[src/rtl/param_memory.sv]
// Parametrised single-port synchronous RAM with req/ready handshake, registered read data and a clear engine.
// Optional macro PARITY_EN adds per-word even parity with parity_err output and inj_par test input.
module param_memory #(
  parameter int DATA_W = 8,
  parameter int ADDR_W = 4
) (
  input  logic              clk,
  input  logic              rst_n,
  input  logic              req,
  input  logic              we,
  input  logic [ADDR_W-1:0] addr,
  input  logic [DATA_W-1:0] din,
  input  logic              clr,
`ifdef PARITY_EN
  input  logic              inj_par,
  output logic              parity_err,
`endif
  output logic              ready,
  output logic              rd_valid,
  output logic [DATA_W-1:0] dout,
  output logic              busy_clr
);

  localparam int DEPTH = 1 << ADDR_W;
`ifdef PARITY_EN
  localparam int WORD_W = DATA_W + 1;
`else
  localparam int WORD_W = DATA_W;
`endif

  typedef enum logic [0:0] {
    S_CLEAR = 1'b0,
    S_IDLE  = 1'b1
  } state_t;

  function automatic logic even_par(input logic [DATA_W-1:0] d);
    return ^d;
  endfunction

  state_t              r_state;
  logic [ADDR_W-1:0]   r_cnt;
  logic                r_ready;
  logic                r_busy_clr;
  logic                r_rd_valid;
  logic [DATA_W-1:0]   r_dout;
  logic                r_parity_err;
  logic [WORD_W-1:0]   r_mem [DEPTH];

  logic                w_acc;
  logic                w_we;
  logic [ADDR_W-1:0]   w_waddr;
  logic [WORD_W-1:0]   w_wdata;
  logic [WORD_W-1:0]   w_rword;

  // r_ready is only ever high in IDLE, so it also gates out accesses during clear
  assign w_acc   = req & r_ready & ~clr;
  assign w_rword = r_mem[addr];

  // Write-port steering: the clear engine owns the port in CLEAR, accepted writes in IDLE
  always_comb begin
    w_we    = 1'b0;
    w_waddr = '0;
    w_wdata = '0;
    case (r_state)
      S_CLEAR: begin
        w_we    = 1'b1;
        w_waddr = r_cnt;
        w_wdata = '0;
      end
      S_IDLE: begin
        if (w_acc && we) begin
          w_we    = 1'b1;
          w_waddr = addr;
`ifdef PARITY_EN
          w_wdata = {even_par(din) ^ inj_par, din};
`else
          w_wdata = din;
`endif
        end else begin
          w_we    = 1'b0;
        end
      end
      default: begin
        w_we    = 1'b0;
      end
    endcase
  end

  // Storage array; contents are zeroed by the clear engine rather than by reset
  always_ff @(posedge clk) begin
    if (w_we) begin
      r_mem[w_waddr] <= w_wdata;
    end
  end

  // Control FSM with registered handshake, read data and status outputs
  always_ff @(posedge clk or negedge rst_n) begin
    if (!rst_n) begin
      r_state      <= S_CLEAR;
      r_cnt        <= '0;
      r_ready      <= 1'b0;
      r_busy_clr   <= 1'b1;
      r_rd_valid   <= 1'b0;
      r_dout       <= '0;
      r_parity_err <= 1'b0;
    end else begin
      r_rd_valid   <= 1'b0;
      r_parity_err <= 1'b0;
      case (r_state)
        S_CLEAR: begin
          if (r_cnt == {ADDR_W{1'b1}}) begin
            r_state    <= S_IDLE;
            r_ready    <= 1'b1;
            r_busy_clr <= 1'b0;
            r_cnt      <= '0;
          end else begin
            r_cnt      <= r_cnt + ADDR_W'(1);
          end
        end
        S_IDLE: begin
          if (clr) begin
            r_state    <= S_CLEAR;
            r_cnt      <= '0;
            r_ready    <= 1'b0;
            r_busy_clr <= 1'b1;
          end else if (w_acc && !we) begin
            r_rd_valid   <= 1'b1;
            r_dout       <= w_rword[DATA_W-1:0];
            // XOR across data plus parity bit is 1 exactly when the stored parity is wrong
            r_parity_err <= ^w_rword;
          end else begin
            r_rd_valid   <= 1'b0;
          end
        end
        default: begin
          r_state    <= S_CLEAR;
          r_cnt      <= '0;
          r_ready    <= 1'b0;
          r_busy_clr <= 1'b1;
        end
      endcase
    end
  end

  assign ready    = r_ready;
  assign rd_valid = r_rd_valid;
  assign dout     = r_dout;
  assign busy_clr = r_busy_clr;
`ifdef PARITY_EN
  assign parity_err = r_parity_err;
`else
  logic w_unused_par;
  assign w_unused_par = r_parity_err;
`endif

endmodule

[config.mk]
export PLATFORM = asap7
export DESIGN_NAME = param_memory
export DESIGN_NICKNAME = d
export VERILOG_FILES = /design/src/rtl/param_memory.sv
export SDC_FILE = /design/constraint.sdc
export NUM_CORES = 1
export LEC_CHECK = 0
export BUFFER_PORTS_ARGS = -buffer_cell BUFx4_ASAP7_75t_R
export CAP_MARGIN = 20
export CORE_MARGIN = 0.75
export CORE_UTILIZATION = 60
export CORNER = WC
export CTS_CLUSTER_DIAMETER = 10
export DETAILED_ROUTE_END_ITERATION = 8
export PLACE_DENSITY = 0.8
export SLEW_MARGIN = 5
export SYNTH_ARGS = -nofsm -noshare
export SYNTH_HDL_FRONTEND = slang
export SYNTH_SLANG_ARGS = --single-unit
export TNS_END_PERCENT = 100
[constraint.sdc]
# times in ps, capacitances in fF
create_clock -name clk -period 495 [get_ports clk]
set_clock_uncertainty 20 [all_clocks]
set_input_delay 49.5 -clock clk [delete_from_list [all_inputs] [get_ports clk]]
set_output_delay 49.5 -clock clk [all_outputs]
set_load 0.5 [all_outputs]
==> out/metrics.csv, run 1 <==
stage;metric;value;unit
yosys;top_reg_cell synth;DFFHQNx1;
final_layout;nets;848;
run_status;status;finished clean;
placement;Routability Congestion;0.594;
cts;CTS tree;built;
yosys;main area contributors after synthesis;DFFHQNx1 (36%), AOI21x1 (11%), DFFASRHQNx1 (5.8%), AND4x1 (5.6%), OA211x2 (5.5%);
sta;Hold Slack;4.44;ps
floorplanning;I/O pins;28;
worst_setup_path;Critical Path End Type;register;
final_layout;Ant. Diodes;0;
yosys;Seq/Total Area, Yosys;0.417;
yosys;top-count cell post-synth;DFFHQNx1;
yosys;#FFs+latches synth;144;
floorplanning;die area;215;sq um
power;Power, Total;1.43;mW
floorplanning;core area;170;sq um
sta;Slew @ Worst Pin;155;ps
placement;HPWL Detailed;1560;um
cts;worst skew pair latency;124;ps
yosys;synthesized area;104;sq um
worst_setup_path;CP required;572;ps
final_layout;Filler cells;784;
placement;post-place setup slack;-17.0;ps
global_route;GR Util M4;0.0308;
cts;Bufs on Longest Clock Path;2;
global_route;largest net degree at the start of global routing;41;
worst_setup_path;crit path DAT;568;ps
route;via density per instance;8.12;
sta;Final period util;0.992;
global_route;GR Util M2;0.308;
route;routed wl M4;307;um
final_layout;area grow syn2layout;10.4;%
route;Total Wirelength;2240;um
floorplanning;row cnt;48;
yosys;Async SR Flop Fraction;0.111;
global_route;vias in the first global route;6823;
yosys;Distinct cells, synth;39;
sta;max-slew violation count;0;
placement;Post-Place Cells;880;
floorplanning;Initial Util;0.612;
route;first drt pass iteration count;4;
cts;CTS Sinks;144;
cts;H-tree Lvls;4;
sta;Max Clk Rate;2040;MHz
route;antenna violation net count after detailed routing;0;
min_path;Hold Path Class;input pin to register;
sta;min cycle time layout;491;ps
worst_setup_path;Worst setup SP type;register;
global_route;total grt overflow;0;
power;Peak VDD IR;4.08;mV
route;routed len/inst;2.39;um
yosys;YS warnings;1;
sta;Final Hold Fails;0;
yosys;synth cell count leaders;DFFHQNx1 (128), AOI21x1 (98), INVx1 (69);
sta;# setup viols final;0;
yosys;largest area contributor in the netlist;DFFHQNx1;
final_layout;layout cell share with drive strength beyond 1;0.267;
route;Remaining DRCs;0;
cts;Num CTS Buffers;17;
route;DRT iter0 DRCs;205;
worst_setup_path;CP Class;register to register;
final_layout;final instance count without filler cells;938;
route;M2 wire length;762;um
yosys;cells after synthesis;775;
worst_setup_path;Worst Path Max Fanout;32;
global_route;first-pass GRT wire length;3500;um
sta;setup ws final;3.85;ps
cts;clock root cell;BUFx4;
flow_run;Max-cap violations;0;
route;routed length on M3;1120;um
sta;RSZ-0062 raised after global routing;yes;
floorplanning;Die Wd;14.7;um
route;routed vias;7613;
yosys;share of the synthesized area in the top cell type;0.358;
floorplanning;Die H;14.7;um
sta;max_slew headroom;0.515;
power;P_leak;1320;nW
cts;Worst-path clk slew;22;ps
global_route;GRT Total Usage;0.131;
power;Cell Pwr Density;12500;mW/mm^2
global_route;M3 usage;0.264;
global_route;GR peak layer;M2;
placement;# port buffers;27;
yosys;Mean Syn Cell Area;0.134;sq um
-- through the flow --
stage	utilization	instance area [sq um]	TNS [ps]
after floorplan	-	105	0
after global placement	0.629	107	-179
after detailed placement	0.629	107	-501
after CTS	0.673	114	-808
after global routing	0.676	115	-0.705
final	0.676	115	0
-- timing repair --
item,in CTS,in global routing
setup buffers,0,1
gates resized for setup,1,9
pin swaps,0,1
hold endpoints to repair,56,0
setup endpoints to repair,63,97
cloned,0,0
hold buffers,27,0
-- logic make-up (layout without fill, tap and decap cells) --
kind of cell,after synthesis,count (layout),share of synthesized area
AOI/OAI and AO/OA,237,237,0.257
xor gates and xnor gates,1,1,0.00154
buffers and inverters,141,193,0.0958
DFF,144,144,0.417
other,1,16,0.000420
and+or+nand+nor,251,251,0.229
-- worst max-delay path: stages, from the launching register on --
cell	delay [ps]
DFFASRHQNx1	110
NOR2x2	22
AND4x2	78
BUFx5	80
NAND2x1	25
BUFx3	54
AND3x1	40
AOI21x1	18
-- layout make-up --
cell class / instances / area [sq um] / share of cell area
tap: 96 / 2.80 / 0.0244
clock buffer: 24 / 4.77 / 0.0415
sequential: 144 / 43.4 / 0.378
inverter: 71 / 3.15 / 0.0274
clock inverter: 6 / 0.510 / 0.00444
tie: 16 / 0.700 / 0.00609
timing repair buffer: 92 / 8.40 / 0.0731
multi-input combinational: 489 / 51.2 / 0.446
-- cell usage in the layout, fill, tap and decap left out, types with 28 or more instances in the layout --
cell / n
DFFHQNx1: 128
AND3x1: 65
NAND2x1: 60
OA211x2: 49
AND4x1: 57
AOI21x1: 98
BUFx4: 28
AO21x1: 50
BUFx2: 47
INVx1: 68
-- routing by layer --
metal | vias to the layer above | share of wire
M1 | 2838 | -
M2 | 4146 | 0.34
M3 | 579 | 0.50
M4 | 50 | 0.14
M5 | 0 | 0.025
M6 | 0 | 0
M7 | - | 0
-- power by group --
part | internal, mW | total [mW] | switching (mW)
clock | 0.161 | 0.265 | 0.104
sequential | 0.498 | 0.590 | 0.0914
combinational | 0.256 | 0.578 | 0.322
total | 0.916 | 1.43 | 0.517
-- path summary, 6_finish.rpt --
| check | startpoint | end | slack, ps | cells past startpoint |
|---|---|---|---|---|
| worst min-delay path | din[1] | r_mem[3][1] | 4 | 4 |
| min in group asynchronous | rst_n | rd_valid | 16 | 5 |
| worst max-delay path | r_state | r_mem[11][6] | 4 | 7 |
| worst min register to register | r_mem[8][1] | r_mem[8][1] | 57 | 1 |
| worst max register to register | r_state | r_mem[11][6] | 4 | 7 |
| max in group asynchronous | rst_n | busy_clr | 366 | 5 |
-- registers in the layout, indices dropped and copies added, names as in the netlist --
register	cells
busy_clr	1
dout	8
r_cnt	4
r_mem	128
r_state	1
rd_valid	1
ready	1
Power figures use the tool's default switching activity.
==> run 2, diff against run 1 <==
--- a/config.mk
+++ b/config.mk
@@ -5,7 +5,7 @@
 export SDC_FILE = /design/constraint.sdc
 export NUM_CORES = 1
 export LEC_CHECK = 0
-export BUFFER_PORTS_ARGS = -buffer_cell BUFx4_ASAP7_75t_R
+export BUFFER_PORTS_ARGS = -buffer_cell BUFx2_ASAP7_75t_R
 export CAP_MARGIN = 20
 export CORE_MARGIN = 0.75
 export CORE_UTILIZATION = 60
==> run 2 against run 1 <==
Utilization increased by 0.24 points. Flip-flop and latch count unchanged. Highest routed layer is now M6. Critical path depth decreased by 1. Die area did not move. Hold slack improved by 0.73 ps. Final cell count rose by 0.53%. Critical endpoint is now r_mem[4][4]. Non-clock buffer count up 4.
==> out/metrics.csv, run 2 (synthesis gave the netlist of run 1 again) <==
stage;metric;value;unit;change
run_status;status;finished clean;;
worst_setup_path;CP required;575;ps;+4 ps
power;clock power share;0.203;;+0.018
global_route;largest net degree at the start of global routing;43;;+4.9%
route;Remaining DRCs;0;;unchanged
final_layout;largest register by flop count;r_mem;;
global_route;first-pass GRT wire length;3540;um;+1.0%
route;routed length on M3;1130;um;+0.63%
sta;max-slew violation count;0;;unchanged
worst_setup_path;Register-to-Register Path Depth;6;;-1
final_layout;most common cell after layout, fill and taps aside;DFFHQNx1;;
flow_run;Max-cap violations;0;;unchanged
sta;min cycle time layout;492;ps;+0.954 ps
route;antenna violation net count after detailed routing;0;;unchanged
route;routed len/inst;2.43;um;+1.5%
floorplanning;core area;170;sq um;unchanged
route;via density per instance;8.18;;+0.78%
power;Psw;522;uW;+1.1%
cts;CTS Sinks;144;;unchanged
cts;Worst-path clk slew;22;ps;about the same
power;sw frac;0.357;;-0.00306
floorplanning;Die Wd;14.7;um;unchanged
floorplanning;I/O pins;28;;unchanged
route;routed wl M4;302;um;-1.6%
cts;Num CTS Buffers;17;;unchanged
power;Power, Total;1.46;mW;+2.0%
global_route;GRT Total Usage;0.132;;+0.00138
worst_setup_path;Worst setup SP type;register;;
final_layout;layout cell share with drive strength beyond 1;0.269;;+0.00196
global_route;total grt overflow;0;;unchanged
cts;clock root cell;BUFx4;;
power;power share of the sequential group;0.404;;-0.008
cts;worst skew pair latency;127;ps;+3 ps
final_layout;Ant. Diodes;0;;unchanged
floorplanning;die area;215;sq um;unchanged
floorplanning;Initial Util;0.612;;unchanged
worst_setup_path;Worst Path Max Fanout;19;;-41%
sta;Max Clk Rate;2030;MHz;-0.19%
sta;max_slew headroom;0.340;;-0.174
worst_setup_path;CP max stage delay;109;ps;about the same
final_layout;nets;852;;+0.47%
route;first drt pass iteration count;6;;+2
cts;H-tree Lvls;4;;unchanged
power;Peak VDD IR;3.30;mV;-19%
worst_setup_path;Critical Path End Type;register;;
power;P_leak;1330;nW;+0.57%
sta;Hold Slack;5.17;ps;+0.730 ps
cts;CTS tree;built;;
power;Comb pwr share;0.393;;-0.010
final_layout;most frequent cells in the layout;DFFHQNx1 (128), AOI21x1 (98), BUFx2 (72), INVx1 (68), AND3x1 (65);;
worst_setup_path;CP max-delay cell;DFFASRHQNx1;;
final_layout;final instance count without filler cells;943;;+0.53%
global_route;vias in the first global route;6865;;+0.62%
sta;Slew @ Worst Pin;211;ps;+55.8 ps
worst_setup_path;crit path cell chain;NOR2x2 > AND4x2 > AO33x2 > BUFx6f > NAND2x2 > AOI21x1;;
sta;RSZ-0062 raised after global routing;no;;
placement;# port buffers;27;;unchanged
floorplanning;Die H;14.7;um;unchanged
min_path;Hold Path Class;input pin to async pin;;
placement;Routability Congestion;0.624;;+5.2%
route;M2 wire length;795;um;+4.3%
worst_setup_path;CP Class;register to register;;
power;internal power;938;uW;+2.5%
cts;Bufs on Longest Clock Path;2;;unchanged
power;Cell Pwr Density;12700;mW/mm^2;+1.6%
final_layout;max reg flops;128;;unchanged
route;Total Wirelength;2290;um;+2.0%
placement;HPWL Detailed;1600;um;+2.5%
sta;# setup viols final;0;;unchanged
worst_setup_path;crit path DAT;572;ps;+5 ps
final_layout;area grow syn2layout;10.8;%;
placement;Post-Place Cells;883;;+0.34%
route;routed vias;7713;;+1.3%
sta;Final Hold Fails;0;;unchanged
floorplanning;row cnt;48;;unchanged
sta;Final period util;0.994;;+0.00193
route;DRT iter0 DRCs;322;;+57%
[run 2: cell count changes in the layout (fill, tap and decap cells not counted)]
cell	previous run	this run
BUFx4	28	1
BUFx2	47	72
BUFx3	9	13
BUFx4f	0	4
NAND2x1	60	63
NAND2x2	9	6
BUFx24	1	3
BUFx5	1	0
INVx3	4	3
INVx6	1	0
NAND3x1	1	0
NAND3x2	3	4
[run 2: path summary, 6_finish.rpt]
kind	startpoint	endpoint	slack (ps)
hold / removal	rst_n	r_state	5
hold reg to reg	r_mem[8][7]	r_mem[8][7]	58
min in group clk	clr	r_state	8
setup reg to reg	r_state	r_mem[4][4]	3
max in group asynchronous	rst_n	busy_clr	375
setup / recovery	r_state	r_mem[4][4]	3
[run 2: layout make-up]
class	count	area [sq um]
Timing Repair Buffer	96	8.09
Tie cell	16	0.700
Sequential cell	144	43.4
Clock inverter	4	0.321
Fill cell	782	54.7
Inverter	71	3.15
Tap cell	96	2.80
Clock buffer	27	5.72
Multi-Input combinational cell	489	51.1
[run 2: power by group through the flow]
stage	Clock, mW	Combinational, mW	Sequential [mW]
finish	0.297	0.574	0.591
global route	0.307	0.597	0.598
CTS	0.297	0.559	0.590
detailed placement	0	0.550	0.600
global placement	0	0.535	0.595
floorplan	0	0.521	0.588
[run 2: what timing repair did]
action                                 CTS  global route
pin swaps                                0             1
endpoints found under the hold margin   59             0
setup buffers                            0             2
setup endpoints to repair                9            57
gates resized for setup                  2             5
hold buffers                            27             0
[run 2: layer usage]
metal	GRT usage	part of all wire	vias up
M3	0.261	0.49	620
M6	0	0.00087	0
M5	0.0361	0.028	2
M7	0	0	-
M4	0.0349	0.13	59
M2	0.312	0.35	4184
M1	-	-	2848
[run 2: worst max-delay path, delay by kind of cell (launching register included)]
| family | cells | cell delay, ps |
|---|---|---|
| AO/OA/AOI/OAI | 2 | 130 |
| buffers and inverters | 1 | 64 |
| flip-flops | 1 | 109 |
| AND/OR/NAND/NOR | 3 | 136 |
[run 2: through the flow]
step	TNS [ps]	utilization	area [sq um]	setup WS, ps
after floorplan	0	-	105	44.1
after detailed placement	-13.1	0.627	107	-2.59
after CTS	0	0.675	115	1.79
final	0	0.678	115	2.89
after global routing	0	0.678	115	1.23
after global placement	0	0.627	107	8.11
==> run 3, diff against run 2 <==
==> constraint.sdc (replaced) <==
# times in ps, capacitances in fF
create_clock -name clk -period 560 [get_ports clk]
set_clock_uncertainty 20 [all_clocks]
set_input_delay 56 -clock clk [delete_from_list [all_inputs] [get_ports clk]]
set_output_delay 56 -clock clk [all_outputs]
set_load 0.5 [all_outputs]
==> run 3 against run 2 <==
The run now ends with setup timing unresolved. Via count shrank 1.8%. Wire length is 5.0% lower. Clock-buffer cell count down 6.
==> out/metrics.csv, run 3 (synthesis gave the netlist of run 1 again) <==
stage;metric;value;unit;change
global_route;vias in the first global route;6723;;-2.1%
worst_setup_path;crit path DAT;658;ps;+85 ps
worst_setup_path;Worst Path Max Fanout;32;;+13
min_path;hold depth;3;;
floorplanning;row cnt;48;;unchanged
floorplanning;Die H;14.7;um;unchanged
placement;# port buffers;27;;unchanged
worst_setup_path;Register-to-Register Path Depth;6;;unchanged
worst_setup_path;Crit path max-delay family;simple AND/OR/NAND/NOR gates;;
route;routed vias;7572;;-1.8%
final_layout;layout cell share with drive strength beyond 1;0.248;;-0.0216
worst_setup_path;CP max-delay cell;DFFASRHQNx1;;
worst_setup_path;worst r2r src;ready;;
sta;max-slew violation count;0;;unchanged
power;power share of the sequential group;0.418;;+0.014
min_path;Hold Startpoint;we;;
worst_setup_path;CP required;635;ps;+60 ps
worst_setup_path;worst setup path start;ready;;
cts;CTS tree;built;;
cts;Bufs on Longest Clock Path;2;;unchanged
final_layout;most frequent cells in the layout;DFFHQNx1 (128), AOI21x1 (98), INVx1 (68);;
sta;Final period util;1.04;;+0.0461
sta;setup ws final;-22.6;ps;-25.5 ps
floorplanning;core area;170;sq um;unchanged
run_status;violated checks;setup timing;;
global_route;GRT Total Usage;0.128;;-0.00424
worst_setup_path;Reg2Reg Capture Point;r_mem[12][7];;
route;routed len/inst;2.35;um;-3.0%
placement;post-place setup slack;-5.80;ps;-3.21 ps
route;via density per instance;8.19;;+0.19%
cts;CTS Sinks;144;;unchanged
worst_setup_path;CP Class;register to register;;
run_status;status;finished, violations left;;
route;Total Wirelength;2180;um;-5.0%
route;antenna violation net count after detailed routing;0;;unchanged
sta;max_slew headroom;0.322;;-0.0185
sta;Max Clk Rate;1720;MHz;-16%
min_path;Hold Path Class;input pin to register;;
worst_setup_path;Critical Path End Type;register;;
floorplanning;I/O pins;28;;unchanged
floorplanning;Die Wd;14.7;um;unchanged
worst_setup_path;number of buffers and inverters on the critical path;1;;unchanged
cts;Worst-path clk slew;23;ps;about the same
power;internal power;792;uW;-16%
power;Comb pwr share;0.391;;-0.002
worst_setup_path;crit path cell chain;NOR2x2 > AND4x2 > BUFx2 > NAND2x1 > AND4x1 > AOI21x1;;
final_layout;area grow syn2layout;8.09;%;
sta;min cycle time layout;583;ps;+90.5 ps
placement;Routability Congestion;0.605;;-3.1%
power;Power, Total;1.25;mW;-15%
floorplanning;die area;215;sq um;unchanged
global_route;total grt overflow;0;;unchanged
power;P_leak;1260;nW;-4.8%
global_route;largest net degree at the start of global routing;44;;+2.3%
sta;# setup viols final;96;;+96
power;Psw;455;uW;-13%
worst_setup_path;CP max stage delay;116;ps;+7 ps
final_layout;nets;833;;-2.2%
cts;postcts setup bufs;0;;unchanged
global_route;first-pass GRT wire length;3410;um;-3.4%
worst_setup_path;r2r setup slk;-23;ps;-25 ps
worst_setup_path;Worst setup SP type;register;;
power;Cell Pwr Density;11100;mW/mm^2;-13%
final_layout;Ant. Diodes;0;;unchanged
cts;# resized after CTS;0;;-2
final_layout;max reg flops;128;;unchanged
cts;worst skew pair latency;124;ps;-4 ps
power;Peak VDD IR;3.39;mV;+2.9%
route;first drt pass iteration count;4;;-2
cts;Num CTS Buffers;17;;unchanged
placement;HPWL Detailed;1530;um;-4.2%
min_path;hold path endpoint;rd_valid;;
flow_run;Max-cap violations;0;;unchanged
power;sw frac;0.364;;+0.00706
cts;clock root cell;BUFx4;;
sta;RSZ-0062 raised after global routing;yes;;
power;clock power share;0.191;;-0.012
route;Remaining DRCs;0;;unchanged
cts;H-tree Lvls;4;;unchanged
floorplanning;Initial Util;0.612;;unchanged
final_layout;largest register by flop count;r_mem;;
sta;Slew @ Worst Pin;217;ps;+5.93 ps
sta;Final Hold Fails;0;;unchanged
route;DRT iter0 DRCs;273;;-15%
final_layout;most common cell after layout, fill and taps aside;DFFHQNx1;;
## run 3: changes by cell type in the layout (fill, tap and decap cells not counted), moves of 2 or more
cell | before | now
BUFx3 | 13 | 3
INVx3 | 3 | 6
BUFx2 | 72 | 65
NAND3x2 | 4 | 2
NAND3x1 | 0 | 2
INVx5 | 1 | 3
BUFx10 | 20 | 17
NAND2x2 | 6 | 4
BUFx4f | 4 | 1
NAND2x1 | 63 | 65
## run 3: per-stage QoR
step                cells  area (sq um)  hold WS (ps)  TNS, ps   util
global placement      869           105          56.3        0  0.620
floorplan             790           105         -6.84        0      -
global route          924           113          4.33    -2070  0.662
detailed placement    869           105          57.5    -40.4  0.620
finish                924           113          8.33    -1203  0.662
CTS                   924           113          2.41     -358  0.662
## run 3: cell type report
| type | instances | area, sq um |
|---|---|---|
| inverter | 71 | 3.15 |
| tie | 16 | 0.700 |
| clock buffer | 21 | 4.56 |
| fill | 796 | 57.5 |
| tap | 96 | 2.80 |
| clock inverter | 10 | 0.860 |
| sequential | 144 | 43.4 |
| multi-input combinational | 489 | 50.8 |
| timing repair buffer | 77 | 6.31 |
## run 3: how the worst max path moves through the flow
stage	to	cells past startpoint
2_1_floorplan	r_mem[0][0]	9
3_3_place_gp	r_mem[12][7]	6
3_5_place_dp	r_mem[12][7]	6
4_1_cts	r_mem[11][5]	6
5_1_grt	r_mem[11][6]	6
6_report	r_mem[12][7]	6
## run 3: power groups by stage
stage	clock network (mW)	logic, mW	registers (mW)
floorplan	0	0.460	0.520
global placement	0	0.467	0.527
detailed placement	0	0.478	0.530
CTS	0.239	0.483	0.522
global route	0.247	0.510	0.529
finish	0.239	0.488	0.522
## run 3: timing repair
item | 4_1_cts | 5_1_grt
hold buffers | 24 | 0
endpoints found under the setup margin | 74 | 96
endpoints found under the hold margin | 54 | 0
## run 3: worst register-to-register path: stages (launching register included)
cell,delay (ps)
DFFASRHQNx1,116
NOR2x2,24
AND4x2,77
BUFx2,112
NAND2x1,120
AND4x1,65
AOI21x1,20
## run 3: per-layer routing
metal | vias up | track usage | wire length (um)
M3 | 612 | 0.254 | 1060
M5 | 0 | 0.0355 | 64
M2 | 4101 | 0.303 | 756
M1 | 2811 | - | -
M7 | - | 0 | 0
M4 | 48 | 0.0308 | 296
M6 | 0 | 0 | 0
